File: config.mk
export PLATFORM = ihp-sg13g2
export DESIGN_NAME = control_parser_flat
export DESIGN_NICKNAME = d
export VERILOG_FILES = /design/src/rtl/control_parser_if.sv /design/src/rtl/control_parser.sv /design/src/flat_wrapper.sv
export SDC_FILE = /design/constraint.sdc
export NUM_CORES = 1
export LEC_CHECK = 0
export ABC_AREA = 1
export BUFFER_PORTS_ARGS = -buffer_cell sg13g2_buf_2
export CORE_ASPECT_RATIO = 1.5
export CORE_UTILIZATION = 30
export DETAILED_ROUTE_END_ITERATION = 12
export GPL_TIMING_DRIVEN = 0
export SLEW_MARGIN = 20
export SYNTH_ARGS = -nofsm -noshare
export SYNTH_HDL_FRONTEND = slang
export SYNTH_SLANG_ARGS = --single-unit
File: constraint.sdc
create_clock -name clk_in -period 1.3 [get_ports clk_in]
set_input_delay 0.065 -clock clk_in [delete_from_list [all_inputs] [get_ports clk_in]]
set_output_delay 0.065 -clock clk_in [all_outputs]
set_load 0.02 [all_outputs]
File: src/rtl/control_parser_if.sv
// control_parser_if: byte stream from uart_rx into the command parser
// Ports:
//   rx_data    received byte, valid when rx_valid=1
//   rx_valid   one-cycle strobe per received byte
//   rx_invalid framing error flag, qualified by rx_valid
// Modports: master (uart_rx side), slave (parser side)
interface control_parser_if;
  logic [7:0] rx_data;
  logic       rx_valid;
  logic       rx_invalid;
  modport master (output rx_data, rx_valid, rx_invalid);
  modport slave  (input rx_data, rx_valid, rx_invalid);
endinterface

File: src/rtl/control_parser.sv
// control_parser: ASCII command parser driving per-channel enables and levels
// Ports:
//   clk_in     system clock
//   reset_n    asynchronous active-low reset
//   rx         control_parser_if.slave byte stream (rx_data/rx_valid/rx_invalid)
//   enable     per-channel enable, bit i = channel i
//   level      channel i level at [i*LEVEL_WIDTH +: LEVEL_WIDTH]
//   busy       parser is mid-command
//   cmd_error  one-cycle error pulse
// Optional: define CONTROL_PARSER_LEGACY_RGB_EN for single-byte R/G/B/r/g/b commands.
module control_parser #(
  parameter int CHANNELS       = 3,
  parameter int LEVEL_WIDTH    = 8,
  parameter int TIMEOUT_CYCLES = 70000,
  parameter int TIMEOUT_WIDTH  = 17
) (
  input  logic                            clk_in,
  input  logic                            reset_n,
  control_parser_if.slave                 rx,
  output logic [CHANNELS-1:0]             enable,
  output logic [CHANNELS*LEVEL_WIDTH-1:0] level,
  output logic                            busy,
  output logic                            cmd_error
);
  typedef enum logic [1:0] {IDLE, GET_CH, GET_HI, GET_LO} state_t;
  state_t                   state;
  logic [7:0]               op;
  logic [3:0]               ch;
  logic [3:0]               hi;
  logic [TIMEOUT_WIDTH-1:0] cnt;
  logic [7:0]               d;
  logic                     is_dig;
  logic                     is_hex;
  logic                     ch_ok;
  logic [3:0]               dig;
  logic [3:0]               hex;
  logic [7:0]               byte_val;
  logic [LEVEL_WIDTH-1:0]   new_lvl;
  logic                     tmo;
  logic                     rgb_hit;
  logic                     rgb_set;
  logic [1:0]               rgb_idx;
  assign d        = rx.rx_data;
  assign is_dig   = d >= "0" && d <= "9";
  assign dig      = d[3:0];
  assign ch_ok    = is_dig && int'(dig) < CHANNELS;
  assign is_hex   = is_dig || (d >= "A" && d <= "F") || (d >= "a" && d <= "f");
  // 'A'..'F' and 'a'..'f' both have low nibble 1..6
  assign hex      = is_dig ? dig : d[3:0] + 4'd9;
  assign byte_val = {hi, hex};
  assign new_lvl  = byte_val[7 -: LEVEL_WIDTH];
  assign tmo      = cnt == TIMEOUT_WIDTH'(TIMEOUT_CYCLES - 1);
`ifdef CONTROL_PARSER_LEGACY_RGB_EN
  assign rgb_hit  = d inside {"R", "G", "B", "r", "g", "b"};
  assign rgb_set  = !d[5];
  assign rgb_idx  = (d | 8'h20) == "r" ? 2'd0 : (d | 8'h20) == "g" ? 2'd1 : 2'd2;
`else
  assign rgb_hit  = 1'b0;
  assign rgb_set  = 1'b0;
  assign rgb_idx  = 2'd0;
`endif
  always_ff @(posedge clk_in or negedge reset_n) begin
    if (!reset_n) begin
      state     <= IDLE;
      enable    <= '1;
      level     <= '1;
      busy      <= 1'b0;
      cmd_error <= 1'b0;
      op        <= '0;
      ch        <= '0;
      hi        <= '0;
      cnt       <= '0;
    end else begin
      cmd_error <= 1'b0;
      if (rx.rx_valid) begin
        cnt <= '0;
        if (rx.rx_invalid) begin
          state     <= IDLE;
          busy      <= 1'b0;
          cmd_error <= state != IDLE;
        end else begin
          case (state)
            IDLE: begin
              if (d == "E" || d == "D" || d == "L") begin
                op    <= d;
                state <= GET_CH;
                busy  <= 1'b1;
              end else if (d == "X") begin
                enable <= '1;
                level  <= '1;
              end else if (rgb_hit) begin
                // letters mapping past the last channel match no index and are dropped
                for (int i = 0; i < CHANNELS; i++)
                  if (i == int'(rgb_idx)) enable[i] <= rgb_set;
              end
            end
            GET_CH: begin
              state     <= ch_ok && op == "L" ? GET_HI : IDLE;
              busy      <= ch_ok && op == "L";
              cmd_error <= !ch_ok;
              ch        <= dig;
              if (ch_ok && op != "L")
                for (int i = 0; i < CHANNELS; i++)
                  if (i == int'(dig)) enable[i] <= op == "E";
            end
            GET_HI: begin
              state     <= is_hex ? GET_LO : IDLE;
              busy      <= is_hex;
              cmd_error <= !is_hex;
              hi        <= hex;
            end
            default: begin
              state     <= IDLE;
              busy      <= 1'b0;
              cmd_error <= !is_hex;
              if (is_hex)
                for (int i = 0; i < CHANNELS; i++)
                  if (i == int'(ch)) level[i*LEVEL_WIDTH +: LEVEL_WIDTH] <= new_lvl;
            end
          endcase
        end
      end else if (state != IDLE) begin
        if (tmo) begin
          state     <= IDLE;
          busy      <= 1'b0;
          cmd_error <= 1'b1;
          cnt       <= '0;
        end else begin
          cnt <= cnt + 1'b1;
        end
      end else begin
        cnt <= '0;
      end
    end
  end
endmodule

File: src/flat_wrapper.sv
// flat-port wrapper written by rule: the top's interface ports become plain ports
module control_parser_flat 
#(
  parameter int CHANNELS       = 3,
  parameter int LEVEL_WIDTH    = 8,
  parameter int TIMEOUT_CYCLES = 70000,
  parameter int TIMEOUT_WIDTH  = 17
)
  (clk_in, reset_n, enable, level, busy, cmd_error, rx_rx_data, rx_rx_valid, rx_rx_invalid);
  control_parser_if rx_i ();
  input  logic clk_in;
  input  logic reset_n;
  output logic [CHANNELS-1:0] enable;
  output logic [CHANNELS*LEVEL_WIDTH-1:0] level;
  output logic busy;
  output logic cmd_error;
  input wire logic [$bits(rx_i.rx_data)-1:0] rx_rx_data;
  input wire logic [$bits(rx_i.rx_valid)-1:0] rx_rx_valid;
  input wire logic [$bits(rx_i.rx_invalid)-1:0] rx_rx_invalid;
  assign rx_i.rx_data = rx_rx_data;
  assign rx_i.rx_valid = rx_rx_valid;
  assign rx_i.rx_invalid = rx_rx_invalid;
  control_parser #(.CHANNELS(CHANNELS), .LEVEL_WIDTH(LEVEL_WIDTH), .TIMEOUT_CYCLES(TIMEOUT_CYCLES), .TIMEOUT_WIDTH(TIMEOUT_WIDTH)) u_core (.clk_in(clk_in), .reset_n(reset_n), .rx(rx_i), .enable(enable), .level(level), .busy(busy), .cmd_error(cmd_error));
endmodule
# After elaboration in Yosys (flattened, before gate mapping)
# Cells that the tools add are included.
[classes]
add_sub_neg = 2
n_lt_le_gt_ge = 7
n_eq_ne = 21
muxes = 37
bitwise_logic = 2
n_reduce_logical = 34
[ops]
columns = ["operator", "count"]
rows = [
  ["2-to-1 mux 24 bit", 3],
  ["2-to-1 mux 17 bit", 3],
  ["equality test 8 x 7 -> 1 bit (second input constant)", 6],
  ["case mux 24 bit (2 select lines)", 1],
  ["AND reduction 7 bit", 6],
  ["2-to-1 mux 8 bit", 3],
  ["adder 17 x 1 -> 17 bit (second input constant)", 1],
  ["equality test 17 bit (second input constant)", 1],
  [">= comparator 8 x 7 -> 1 bit (second input constant)", 2],
  ["less-or-equal comparator 8 x 7 -> 1 bit (second input constant)", 2],
  ["nonzero test 2 bit", 8],
  ["2-to-1 mux 2 bit", 7],
  ["2-to-1 mux 1 bit", 12],
  ["!= test 2 x 1 -> 1 bit (second input constant)", 5],
  ["2-to-1 mux 3 bit", 3],
  ["AND reduction 3 bit", 3],
  ["equality test 2 x 4 -> 1 bit (first input constant)", 2],
  ["equality test 3 x 4 -> 1 bit (first input constant)", 2],
  [">= comparator 8 x 6 -> 1 bit (second input constant)", 1],
  ["less-or-equal comparator 8 x 6 -> 1 bit (second input constant)", 1],
  ["zero test 4 bit", 2],
  ["!= test 8 x 7 -> 1 bit (second input constant)", 1],
  ["logical AND 1 bit", 6],
  ["case mux 2 bit (3 select lines)", 1],
  ["other kinds (16)", 21],
]
[totals]
ff_bits = 64
inputBits = 12
out_inout_bits = 29
word_cells = 116

# Depth between registers and ports, before layout
# Gate-level depths: netlist of the first run.
[logic_depth]
depth_word = 8
depth_mapped = 12
depth_no_buf = 10

# Worst setup path before layout of the first run
# OpenSTA, ideal clock, no wires.
[synth_timing]
kind = "register to register"
from = "register u_core.cnt[0]"
to = "register u_core.cnt[16]"
setup_ns = 0.120
arrival_time_ns = 1.175
slack_ns = 0.005
stages_incl_launch_ff = 10
path_buffers = 0
synth_period_minus_slack_ns = 1.295
path_cell_list = "dfrbpq_1 > nand2_2 > nor3_2 > nand4_1 > nor3_2 > nand4_1 > nor3_2 > nand2_2 > nand2b_1 > nor2b_1"
[synth_via]
elab_chain_cells = 4
[synth_lines]
columns = ["element", "line_no", "rtl"]
rows = [
  ["from (decl)", "control_parser.sv:30", "logic [TIMEOUT_WIDTH-1:0] cnt;"],
  ["from (signal assigned)", "control_parser.sv:129", "cnt <= cnt + 1'b1;"],
  ["adder 17 x 1 -> 17 bit or equality test 17 bit (tied branches)", "control_parser.sv:129, control_parser.sv:52", ""],
  ["2-to-1 mux 17 bit (*)", "control_parser.sv:123", "if (tmo) begin"],
  ["2-to-1 mux 17 bit (*)", "control_parser.sv:122", "end else if (state != IDLE) begin"],
  ["2-to-1 mux 17 bit (*)", "control_parser.sv:75", "if (rx.rx_valid) begin"],
]
# Every way passes the cells marked *; elsewhere a longest branch is shown, timed or not.
# A chain may end at the register's enable or synchronous reset.

# Worst setup path after layout of the first run
[layout_timing]
from = "register u_core.cnt[1]"
to = "register u_core.cnt[16]"
# Same word-level chain as after synthesis.

==> results of run 1 <==
[registers in the layout, summed over array words and instances, names as in the netlist]
register / count
u_core.enable: 3
u_core.state: 2
u_core.cmd_error: 1
u_core.busy: 1
u_core.hi: 4
u_core.cnt: 17
u_core.level: 24
u_core.ch: 4
u_core.op: 8
[final cells by class]
type,count,area [um2],area share
repair buffers,100,985,0.132
flip-flops and latches,64,3150,0.420
inverters,72,417,0.0557
plain buffers,10,161,0.0216
clock buffers,17,749,0.100
multi-input cells,223,2030,0.271
[worst register-to-register path, stage delays in order, from the launching register on]
cell and delay [ns]:
sg13g2_dfrbpq_2 0.19, sg13g2_nand2_2 0.06, sg13g2_nor3_2 0.09, sg13g2_nand4_1 0.14, sg13g2_buf_2 0.12, sg13g2_nor3_2 0.09
sg13g2_nand4_1 0.10, sg13g2_buf_2 0.10, sg13g2_nor3_2 0.13, sg13g2_nand2_2 0.08, sg13g2_nand2b_1 0.05, sg13g2_nor2b_1 0.09
[path summary, 6_finish.rpt]
path / startpoint / endpoint / slack [ns] / depth (start not counted)
max: u_core.cnt[1] / u_core.cnt[16] / -0.06 / 11
max in group asynchronous: reset_n / u_core.level[10] / 0.68 / 4
min: rx_rx_data[3] / u_core.op[3] / 0.06 / 3
min in group asynchronous: reset_n / u_core.enable[2] / 0.10 / 2
min reg2reg: u_core.op[4] / u_core.op[4] / 0.27 / 2
max reg2reg: u_core.cnt[1] / u_core.cnt[16] / -0.06 / 11
[per-layer routing]
layer / vias up / wire length (um) / GRT usage
Metal1: 1470 / - / -
Metal2: 1251 / 6070 / 0.130
Metal3: 94 / 4510 / 0.0786
Metal4: 0 / 458 / 0.00168
Metal5: - / 0 / 0
[repair_timing]
| item | 4_1_cts | 5_1_grt |
|---|---|---|
| resized for setup | 21 | 34 |
| hold endpoints to repair | 4 | 0 |
| setup buffers | 24 | 20 |
| hold buffers | 5 | 0 |
| pin swaps | 11 | 23 |
| endpoints found under the setup margin | 41 | 43 |
[logic make-up (layout without fill, tap and decap cells)]
group	Yosys count	after routing
AO/OA/AOI/OAI	54	54
flip-flops	64	64
XOR/XNOR	3	3
AND/OR/NAND/NOR	166	166
buffers and inverters	82	199
[power breakdown]
group / total [uW] / internal (uW) / switching (uW)
Sequential: 3050 / 2990 / 59.2
Clock: 2500 / 1840 / 668
Combinational: 708 / 284 / 424
Total: 6260 / 5110 / 1150
[per-stage QoR]
| step | area (um2) | util | total power (uW) |
|---|---|---|---|
| 2_1_floorplan | 5630 | - | 3430 |
| 3_3_place_gp | 5970 | 0.322 | 3700 |
| 3_5_place_dp | 6100 | 0.330 | 3730 |
| 4_1_cts | 7210 | 0.389 | 6290 |
| 5_1_grt | 7490 | 0.404 | 6470 |
| 6_report | 7490 | 0.404 | 6260 |
[layout by cell type (no fill, tap or decap), types with 4 or more instances in the layout]
cell type / count
sg13g2_nand4_1: 6
sg13g2_inv_2: 4
sg13g2_nand2_2: 4
sg13g2_dlygate4sd3_1: 5
sg13g2_nor2_2: 7
sg13g2_nor3_2: 5
sg13g2_a21oi_1: 18
sg13g2_buf_1: 47
sg13g2_dfrbpq_2: 7
sg13g2_nor3_1: 17
sg13g2_nor2_1: 51
sg13g2_buf_8: 6
sg13g2_nor4_1: 9
sg13g2_nand3_1: 9
sg13g2_a21oi_2: 5
sg13g2_nand2b_1: 8
sg13g2_nand2_1: 41
sg13g2_inv_1: 66
sg13g2_buf_2: 47
sg13g2_buf_16: 19
sg13g2_o21ai_1: 30
sg13g2_dfrbpq_1: 57
==> impl_metrics.env, run 1 <==
export IMPL_status="finished, violations left"
export IMPL_failed_checks="max-fanout violations, negative setup slack"
export IMPL_antenna_diode_count=0
export IMPL_final_setup_viol_count=3
export IMPL_area_growth_syn_to_layout_pct=33.1
export IMPL_max_vdd_ir_drop_mv=12.2
export IMPL_synth_xor_area_frac=0.00774
export IMPL_drt_pre_antenna_iters=4
export IMPL_clk_root_buffer_cell="sg13g2_buf_8"
export IMPL_dieHeight_um=203
export IMPL_yosys_area_share_simple=0.249
export IMPL_post_syn_instances=369
export IMPL_io_buffer_count=38
export IMPL_drt_first_iter_violations=179
export IMPL_max_stage_delay_ns=0.19
export IMPL_cp_num_buf_inv=2
export IMPL_min_path_type="input port to flop"
export IMPL_fin_cells=486
export IMPL_ys_types=23
export IMPL_static_leakage_power_uw=0.738
export IMPL_routed_wl_mm=11.0
export IMPL_drt_vias_per_instance=5.79
export IMPL_cp_max_fo=4
export IMPL_tap_cells=0
export IMPL_dieWidth_um=147
export IMPL_timing_max_slew_rel_slack=0.871
export IMPL_avgSynthCellArea_um2=15.3
export IMPL_synth_area_leaders="sg13g2_dfrbpq_1 56%, sg13g2_nor2_1 7.2%, sg13g2_inv_1 7.0%"
export IMPL_sequential_to_total_area_share_from_yosys_stat=0.557
export IMPL_number_of_core_rows=44
export IMPL_timing_critical_path_max_delay_family="simple AND/OR/NAND/NOR gates"
export IMPL_fanout_violations=1
export IMPL_die_area_um2=29800
export IMPL_numClockSinks=64
export IMPL_cts_inserted_buffers=17
export IMPL_dp_cells=425
export IMPL_cts_root_to_sink_buffers=2
export IMPL_boundaryPins=41
export IMPL_clkLatencyLatePin_ns=0.29
export IMPL_first_global_vias=2797
export IMPL_antenna_found_initial=0
export IMPL_yosys_cell_count_top_type="sg13g2_inv_1"
export IMPL_synth_compound_area_share=0.0877
export IMPL_postLayoutSetupSlackWorst_ns=-0.0588
export IMPL_postSynthRegisterBits=64
export IMPL_multiplexer_share_of_the_synthesized_area=0
export IMPL_critPathArrivalTime_ns=1.53
export IMPL_dp_hpwl_mm=8.10
export IMPL_critical_path_endpoint_type="flop"
export IMPL_timing_clock_skew_ns=0.00820
export IMPL_worstSetupPathType="flop to flop"
export IMPL_timing_critical_path_cells="nand2_2, nor3_2, nand4_1, buf_2, nor3_2, nand4_1, buf_2, nor3_2, nand2_2, nand2b_1, nor2b_1"
export IMPL_min_period_over_period=1.05
export IMPL_power_density_nw_per_um2=836
export IMPL_finalHoldViolCount=0
export IMPL_synth_largest_type_area_fraction=0.557
export IMPL_routedWlPerCell_um=22.7
export IMPL_fin_nets=500
export IMPL_floorplan_initialDensity=0.304
export IMPL_period_needed_ns=1.36
export IMPL_rsz0062_at_grt="yes"
export IMPL_worst_pin_slew_ns=0.323
export IMPL_synth_ff_type="sg13g2_dfrbpq_1"
export IMPL_synth_cells_most_frequent="72 x sg13g2_inv_1, 64 x sg13g2_dfrbpq_1, 56 x sg13g2_nor2_1"
export IMPL_design_core_area_um2=18500
export IMPL_yosysWarnings=1
export IMPL_critical_path_slowest_cell="sg13g2_dfrbpq_2"
export IMPL_antenna_violating_nets_post_route=0
export IMPL_grt_first_pass_wirelength_mm=17.0
export IMPL_worst_endpoint_required_ns=1.48
export IMPL_drive_above_1_share=0.235
export IMPL_syn_area_um2=5630
export IMPL_grt_total_ovfl=0
export IMPL_report_final_slew_viol_count=0
export IMPL_dp_slack_ns=-0.489
export IMPL_setup_total_negative_slack_ns=-0.0866
export IMPL_cap_violations=0
export IMPL_route_detailed_drc=0
export IMPL_timing_critical_path_from_type="flop"
export IMPL_maximum_frequency_from_static_timing_analysis_ghz=0.736
export IMPL_critical_path_most_common_cell="sg13g2_nor3_2"
export IMPL_largest_net_degree_at_the_start_of_global_routing=17
export IMPL_grtUsageTotal=0.0512
export IMPL_routed_via_count=2815
export IMPL_routabilityCongestion=0.479
export IMPL_timing_hold_ws_ns=0.0589
export IMPL_cts_reportedPaths_clkPinSlew_ns=0.03
export IMPL_h_tree_level_count=4
export IMPL_syn_num_nets=381
export IMPL_synth_comb_area_leader="simple AND/OR/NAND/NOR gates"
export IMPL_yosys_area_top_type="sg13g2_dfrbpq_1"
export IMPL_clock_tree_from_tritoncts="built"
export IMPL_fillers=1149
No activity file was read; power rests on OpenSTA's default activity.
==> inputs of run 2 (changes only) <==
--- a/config.mk
+++ b/config.mk
@@ -11,6 +11,7 @@
 export CORE_UTILIZATION = 30
 export DETAILED_ROUTE_END_ITERATION = 12
 export GPL_TIMING_DRIVEN = 0
+export SKIP_LAST_GASP = 1
 export SLEW_MARGIN = 20
 export SYNTH_ARGS = -nofsm -noshare
 export SYNTH_HDL_FRONTEND = slang
==> run 2 against run 1 <==
  * The run still ends with max-fanout violations, negative setup slack unresolved
  * Count of clock-buffer cells in the layout stayed put
  * Utilization stayed put
  * Hold slack better by 0.00062 ns
  * Largest cell class unchanged
  * Highest routed layer is now Metal5
==> impl_metrics.env, run 2 (synthesis gave the netlist of run 1 again) <==
export IMPL_status="finished, violations left"
export IMPL_failed_checks="max-fanout violations, negative setup slack"
export IMPL_period_needed_ns=1.35
export IMPL_finalPower_uw=6260
export IMPL_die_area_um2=29800
export IMPL_cts_inserted_buffers=17
export IMPL_cts_root_to_sink_buffers=2
export IMPL_timing_critical_path_cells="nand2_2, nor3_2, nand4_1, buf_2, nor3_2, nand4_1, buf_2, nor3_2, nand2_2, nand2b_1, nor2b_1"
export IMPL_cp_num_buf_inv=2
export IMPL_drt_first_iter_violations=172
export IMPL_first_global_vias=2795
export IMPL_area_growth_syn_to_layout_pct=33.1
export IMPL_critical_path_most_common_cell="sg13g2_nor3_2"
export IMPL_static_leakage_power_uw=0.738
export IMPL_worstSetupPathType="flop to flop"
export IMPL_io_buffer_count=38
export IMPL_power_density_nw_per_um2=836
export IMPL_fin_cells=486
export IMPL_antenna_found_initial=0
export IMPL_fillers=1150
export IMPL_max_stage_delay_ns=0.19
export IMPL_dp_hpwl_mm=8.10
export IMPL_design_core_area_um2=18500
export IMPL_rsz0062_at_grt="yes"
export IMPL_postLayoutSetupSlackWorst_ns=-0.0484
export IMPL_min_period_over_period=1.04
export IMPL_min_path_type="input port to flop"
export IMPL_largest_register="u_core.level"
export IMPL_timing_max_slew_rel_slack=0.871
export IMPL_boundaryPins=41
export IMPL_final_util=0.404
export IMPL_largest_register_ff_count=24
export IMPL_dieHeight_um=203
export IMPL_worst_endpoint_required_ns=1.48
export IMPL_floorplan_initialDensity=0.304
export IMPL_timing_clock_skew_ns=0.00847
export IMPL_antenna_diode_count=0
export IMPL_fanout_violations=1
export IMPL_area_taken_by_multi_input_logic_gates_um2=2030
export IMPL_cts_reportedPaths_clkPinSlew_ns=0.03
export IMPL_critical_path_slowest_cell="sg13g2_dfrbpq_2"
export IMPL_fin_nets=500
export IMPL_dieWidth_um=147
export IMPL_clkLatencyLatePin_ns=0.29
export IMPL_timing_critical_path_from_type="flop"
export IMPL_grt_first_pass_wirelength_mm=17.0
export IMPL_drive_above_1_share=0.235
export IMPL_route_detailed_drc=0
export IMPL_max_vdd_ir_drop_mv=12.2
export IMPL_clk_root_buffer_cell="sg13g2_buf_8"
export IMPL_routed_wl_mm=11.0
export IMPL_cp_max_fo=4
export IMPL_clock_tree_from_tritoncts="built"
export IMPL_timing_critical_path_max_delay_family="simple AND/OR/NAND/NOR gates"
export IMPL_tap_cells=0
export IMPL_antenna_violating_nets_post_route=0
export IMPL_h_tree_level_count=4
export IMPL_cap_violations=0
export IMPL_setup_total_negative_slack_ns=-0.0529
export IMPL_critPathArrivalTime_ns=1.52
export IMPL_routedWlPerCell_um=22.7
export IMPL_final_setup_viol_count=3
export IMPL_grtUsageTotal=0.0512
export IMPL_dp_slack_ns=-0.489
export IMPL_numClockSinks=64
export IMPL_worst_pin_slew_ns=0.324
export IMPL_reg_top3="u_core.level: 24 flops, u_core.cnt: 17 flops, u_core.op: 8 flops"
export IMPL_finalHoldViolCount=0
export IMPL_layout_commonest_cell="sg13g2_inv_1"
export IMPL_maximum_frequency_from_static_timing_analysis_ghz=0.742
export IMPL_drt_pre_antenna_iters=5
export IMPL_grt_total_ovfl=0
export IMPL_mostFrequentLayoutCells="66 x sg13g2_inv_1, 57 x sg13g2_dfrbpq_1, 51 x sg13g2_nor2_1"
export IMPL_number_of_core_rows=44
export IMPL_routed_via_count=2838
export IMPL_critical_path_endpoint_type="flop"
export IMPL_routabilityCongestion=0.479
export IMPL_largest_net_degree_at_the_start_of_global_routing=17
export IMPL_dp_cells=425
export IMPL_drt_vias_per_instance=5.84
export IMPL_regArea_um2=3150
export IMPL_report_final_slew_viol_count=0
run 2: layout make-up:
class                      instances  share of cell area
multi-input combinational        223               0.271
buffer                            10              0.0216
sequential                        64               0.420
inverter                          72              0.0557
clock buffer                      17               0.100
timing repair buffer             100               0.132
run 2: routing by layer:
layer	routed length [um]	vias up	track usage
Metal2	5960	1257	0.131
Metal1	-	1469	-
Metal5	2	-	0
Metal3	4490	110	0.0785
Metal4	572	2	0.00168
run 2: final timing paths:
path	cells past startpoint	to	from	slack, ns
hold / removal	3	u_core.op[3]	rx_rx_data[3]	0.06
setup / recovery	11	u_core.cnt[16]	u_core.cnt[1]	-0.05
hold reg to reg	2	u_core.op[4]	u_core.op[4]	0.27
setup reg to reg	11	u_core.cnt[16]	u_core.cnt[1]	-0.05
min in group asynchronous	2	u_core.enable[2]	reset_n	0.10
max in group asynchronous	4	u_core.level[17]	reset_n	0.69
run 2: through the flow:
step           hold slack, ns  cell area, um2
2_1_floorplan           0.162            5630
3_3_place_gp            0.264            5970
3_5_place_dp            0.267            6100
4_1_cts                0.0398            7200
5_1_grt                0.0517            7490
6_report               0.0595            7490
run 2: what timing repair did:
| action | CTS | global route |
|---|---|---|
| setup buffers | 24 | 19 |
| hold endpoints to repair | 4 | 0 |
| pin swaps | 11 | 20 |
| hold buffers | 5 | 0 |
| gates resized for setup | 19 | 35 |
| endpoints found under the setup margin | 41 | 43 |
run 2: where the power goes:
| group | internal (uW) | switching [uW] | total [uW] |
|---|---|---|---|
| registers | 2990 | 59.3 | 3050 |
| clock network | 1840 | 666 | 2500 |
| logic | 284 | 423 | 707 |
| total | 5110 | 1150 | 6260 |
run 2: worst reg2reg max path, stage by stage (launching register included):
cell	delay (ns)
sg13g2_dfrbpq_2	0.19
sg13g2_nand2_2	0.06
sg13g2_nor3_2	0.09
sg13g2_nand4_1	0.14
sg13g2_buf_2	0.12
sg13g2_nor3_2	0.09
sg13g2_nand4_1	0.10
sg13g2_buf_2	0.10
sg13g2_nor3_2	0.14
sg13g2_nand2_2	0.08
sg13g2_nand2b_1	0.05
sg13g2_nor2b_1	0.09
==> inputs of run 3 (changes only) <==
--- a/config.mk
+++ b/config.mk
@@ -10,7 +10,6 @@
 export CORE_ASPECT_RATIO = 1.5
 export CORE_UTILIZATION = 30
 export DETAILED_ROUTE_END_ITERATION = 12
-export GPL_TIMING_DRIVEN = 0
 export SKIP_LAST_GASP = 1
 export SLEW_MARGIN = 20
 export SYNTH_ARGS = -nofsm -noshare
==> constraint.sdc (replaced) <==
create_clock -name clk_in -period 1.5 [get_ports clk_in]
set_input_delay 0.075 -clock clk_in [delete_from_list [all_inputs] [get_ports clk_in]]
set_output_delay 0.075 -clock clk_in [all_outputs]
set_load 0.02 [all_outputs]
==> run 3 against run 2 <==
  * Count of clock-buffer cells in the layout unchanged
  * Setup slack improved by 0.12 ns
  * Routed wire length shrank 11%
  * Non-clock buffer count is 35 lower
  * The flow finishes with violations (max-fanout violations)
  * Combinational power down 22%
  * Largest power group unchanged
==> impl_metrics.env, run 3 (synthesis gave the netlist of run 1 again) <==
export IMPL_largest_register="u_core.level"
export IMPL_dp_hpwl_mm=7.71
export IMPL_dp_cells=426
export IMPL_cp_max_fo=4
export IMPL_r2r_setup_slack_ns=0.07
export IMPL_power_density_nw_per_um2=780
export IMPL_largest_register_ff_count=24
export IMPL_fanout_violations=1
export IMPL_largest_net_degree_at_the_start_of_global_routing=17
export IMPL_routabilityCongestion=0.479
export IMPL_cts_root_to_sink_buffers=2
export IMPL_wl_metal2_mm=5.29
export IMPL_routed_via_count=2589
export IMPL_clock_tree_from_tritoncts="built"
export IMPL_drt_vias_per_instance=5.74
export IMPL_reg2reg_to="u_core.cnt[16]"
export IMPL_crit_path_start="u_core.cnt[0]"
export IMPL_report_final_slew_viol_count=0
export IMPL_number_of_core_rows=44
export IMPL_maximum_frequency_from_static_timing_analysis_ghz=0.702
export IMPL_status="finished, violations left"
export IMPL_antenna_diode_count=0
export IMPL_routedWlPerCell_um=21.9
export IMPL_reg2reg_depth=9
export IMPL_timing_critical_path_cells="nand2_2, nor3_2, nand4_1, nor3_2, nand4_1, nor3_2, nand2_2, nand2b_1, nor2b_1"
export IMPL_antenna_found_initial=0
export IMPL_clk_root_buffer_cell="sg13g2_buf_8"
export IMPL_timing_hold_ws_ns=0.0571
export IMPL_critical_path_endpoint_type="flop"
export IMPL_cts_inserted_buffers=17
export IMPL_timing_rr_start="u_core.cnt[0]"
export IMPL_hold_path_depth=3
export IMPL_setup_worst_path_end="u_core.cnt[16]"
export IMPL_design_core_area_um2=18500
export IMPL_reg_top3="u_core.level: 24 flops, u_core.cnt: 17 flops, u_core.op: 8 flops"
export IMPL_worst_pin_slew_ns=0.271
export IMPL_grtUsageTotal=0.0476
export IMPL_h_tree_level_count=4
export IMPL_timing_critical_path_max_delay_family="simple AND/OR/NAND/NOR gates"
export IMPL_max_vdd_ir_drop_mv=20.6
export IMPL_hold_path_startpoint="rx_rx_data[2]"
export IMPL_grt_first_pass_wirelength_mm=15.7
export IMPL_metal3_wirelength_mm=4.19
export IMPL_layout_commonest_cell="sg13g2_inv_1"
export IMPL_power_switching_share=0.184
export IMPL_power_report_internal_total_uw=4390
export IMPL_worst_endpoint_required_ns=1.68
export IMPL_antenna_violating_nets_post_route=0
export IMPL_critical_path_slowest_cell="sg13g2_nand4_1"
export IMPL_setup_total_negative_slack_ns=0
export IMPL_fin_nets=465
export IMPL_finalHoldViolCount=0
export IMPL_drt_pre_antenna_iters=4
export IMPL_cap_violations=0
export IMPL_boundaryPins=41
export IMPL_metal4_wirelength_um=369
export IMPL_total_switching_power_uw=989
export IMPL_dieHeight_um=203
export IMPL_power_share_sequential=0.491
export IMPL_io_buffer_count=40
export IMPL_grt_total_ovfl=0
export IMPL_route_detailed_drc=0
export IMPL_drt_first_iter_violations=137
export IMPL_timing_max_slew_rel_slack=0.892
export IMPL_timing_critical_path_from_type="flop"
export IMPL_first_global_vias=2553
export IMPL_final_setup_viol_count=0
export IMPL_static_leakage_power_uw=0.762
export IMPL_mostFrequentLayoutCells="72 x sg13g2_inv_1, 64 x sg13g2_dfrbpq_1, 56 x sg13g2_nor2_1"
export IMPL_min_period_over_period=0.950
export IMPL_fin_cells=451
export IMPL_finalPower_uw=5380
export IMPL_dieWidth_um=147
export IMPL_floorplan_initialDensity=0.304
export IMPL_tap_cells=0
export IMPL_rsz0062_at_grt="yes"
export IMPL_max_stage_delay_ns=0.22
export IMPL_critPathArrivalTime_ns=1.60
export IMPL_min_path_type="input port to flop"
export IMPL_worstSetupPathType="flop to flop"
export IMPL_clkLatencyLatePin_ns=0.30
export IMPL_cts_reportedPaths_clkPinSlew_ns=0.03
export IMPL_dp_slack_ns=0.0618
export IMPL_timing_critical_path_depth=9
export IMPL_timing_clock_skew_ns=0.0103
export IMPL_cp_num_buf_inv=0
export IMPL_die_area_um2=29800
export IMPL_period_needed_ns=1.43
export IMPL_routed_wl_mm=9.86
export IMPL_p_clk_frac=0.406
export IMPL_numClockSinks=64
export IMPL_critical_path_most_common_cell="sg13g2_nor3_2"
export IMPL_area_growth_syn_to_layout_pct=22.5
export IMPL_drive_above_1_share=0.169
export IMPL_comb_power_share=0.103
export IMPL_postLayoutSetupSlackWorst_ns=0.0749
export IMPL_failed_checks="max-fanout violations"
[run 3: changes by cell type in the layout (fill, tap and decap cells not counted), sizes merged]
cell and delta:
buf -34, dlygate4sd3 -1
[run 3: worst min-delay path by stage]
stage	end	slack, ns
6_report	u_core.ch[2]	0.06
5_1_grt	u_core.ch[2]	0.07
4_1_cts	u_core.op[6]	0.005
3_5_place_dp	u_core.op[1]	0.27
3_3_place_gp	u_core.op[5]	0.26
2_1_floorplan	u_core.busy	0.17
[run 3: cell type report]
class / count / area, um2
clock buffers: 17 / 749
multi-input cells: 223 / 1950
repair buffers: 75 / 670
fillers: 1200 / 11600
inverters: 72 / 392
flip-flops and latches: 64 / 3140
[run 3: power by group through the flow]
stage | Sequential [uW] | Combinational, uW | Clock [uW]
floorplan | 2650 | 321 | 0
global placement | 2660 | 549 | 0
detailed placement | 2660 | 559 | 0
CTS | 2640 | 564 | 2230
global route | 2660 | 616 | 2310
finish | 2640 | 552 | 2180
[run 3: what timing repair did]
item,in CTS,in global routing
endpoints found under the setup margin,0,25
hold buffers,2,2
resized for setup,0,7
hold endpoints to repair,2,3
setup buffers,0,4
[run 3: layer usage]
| layer | up-vias | share of wire | global-route usage |
|---|---|---|---|
| Metal1 | 1385 | - | - |
| Metal2 | 1145 | 0.54 | 0.123 |
| Metal3 | 55 | 0.42 | 0.0710 |
| Metal4 | 4 | 0.037 | 0.00274 |
| Metal5 | - | 0.0011 | 0 |
[run 3: worst min-delay path, cell delays in order]
cell and delay (ns):
sg13g2_buf_2 0.10, sg13g2_inv_1 0.06, sg13g2_o21ai_1 0.06
[run 3: metrics by stage]
step | instance area, um2 | util
4_1_cts | 6810 | 0.368
2_1_floorplan | 5630 | -
5_1_grt | 6900 | 0.372
6_report | 6900 | 0.372
3_5_place_dp | 6030 | 0.326
3_3_place_gp | 6030 | 0.326
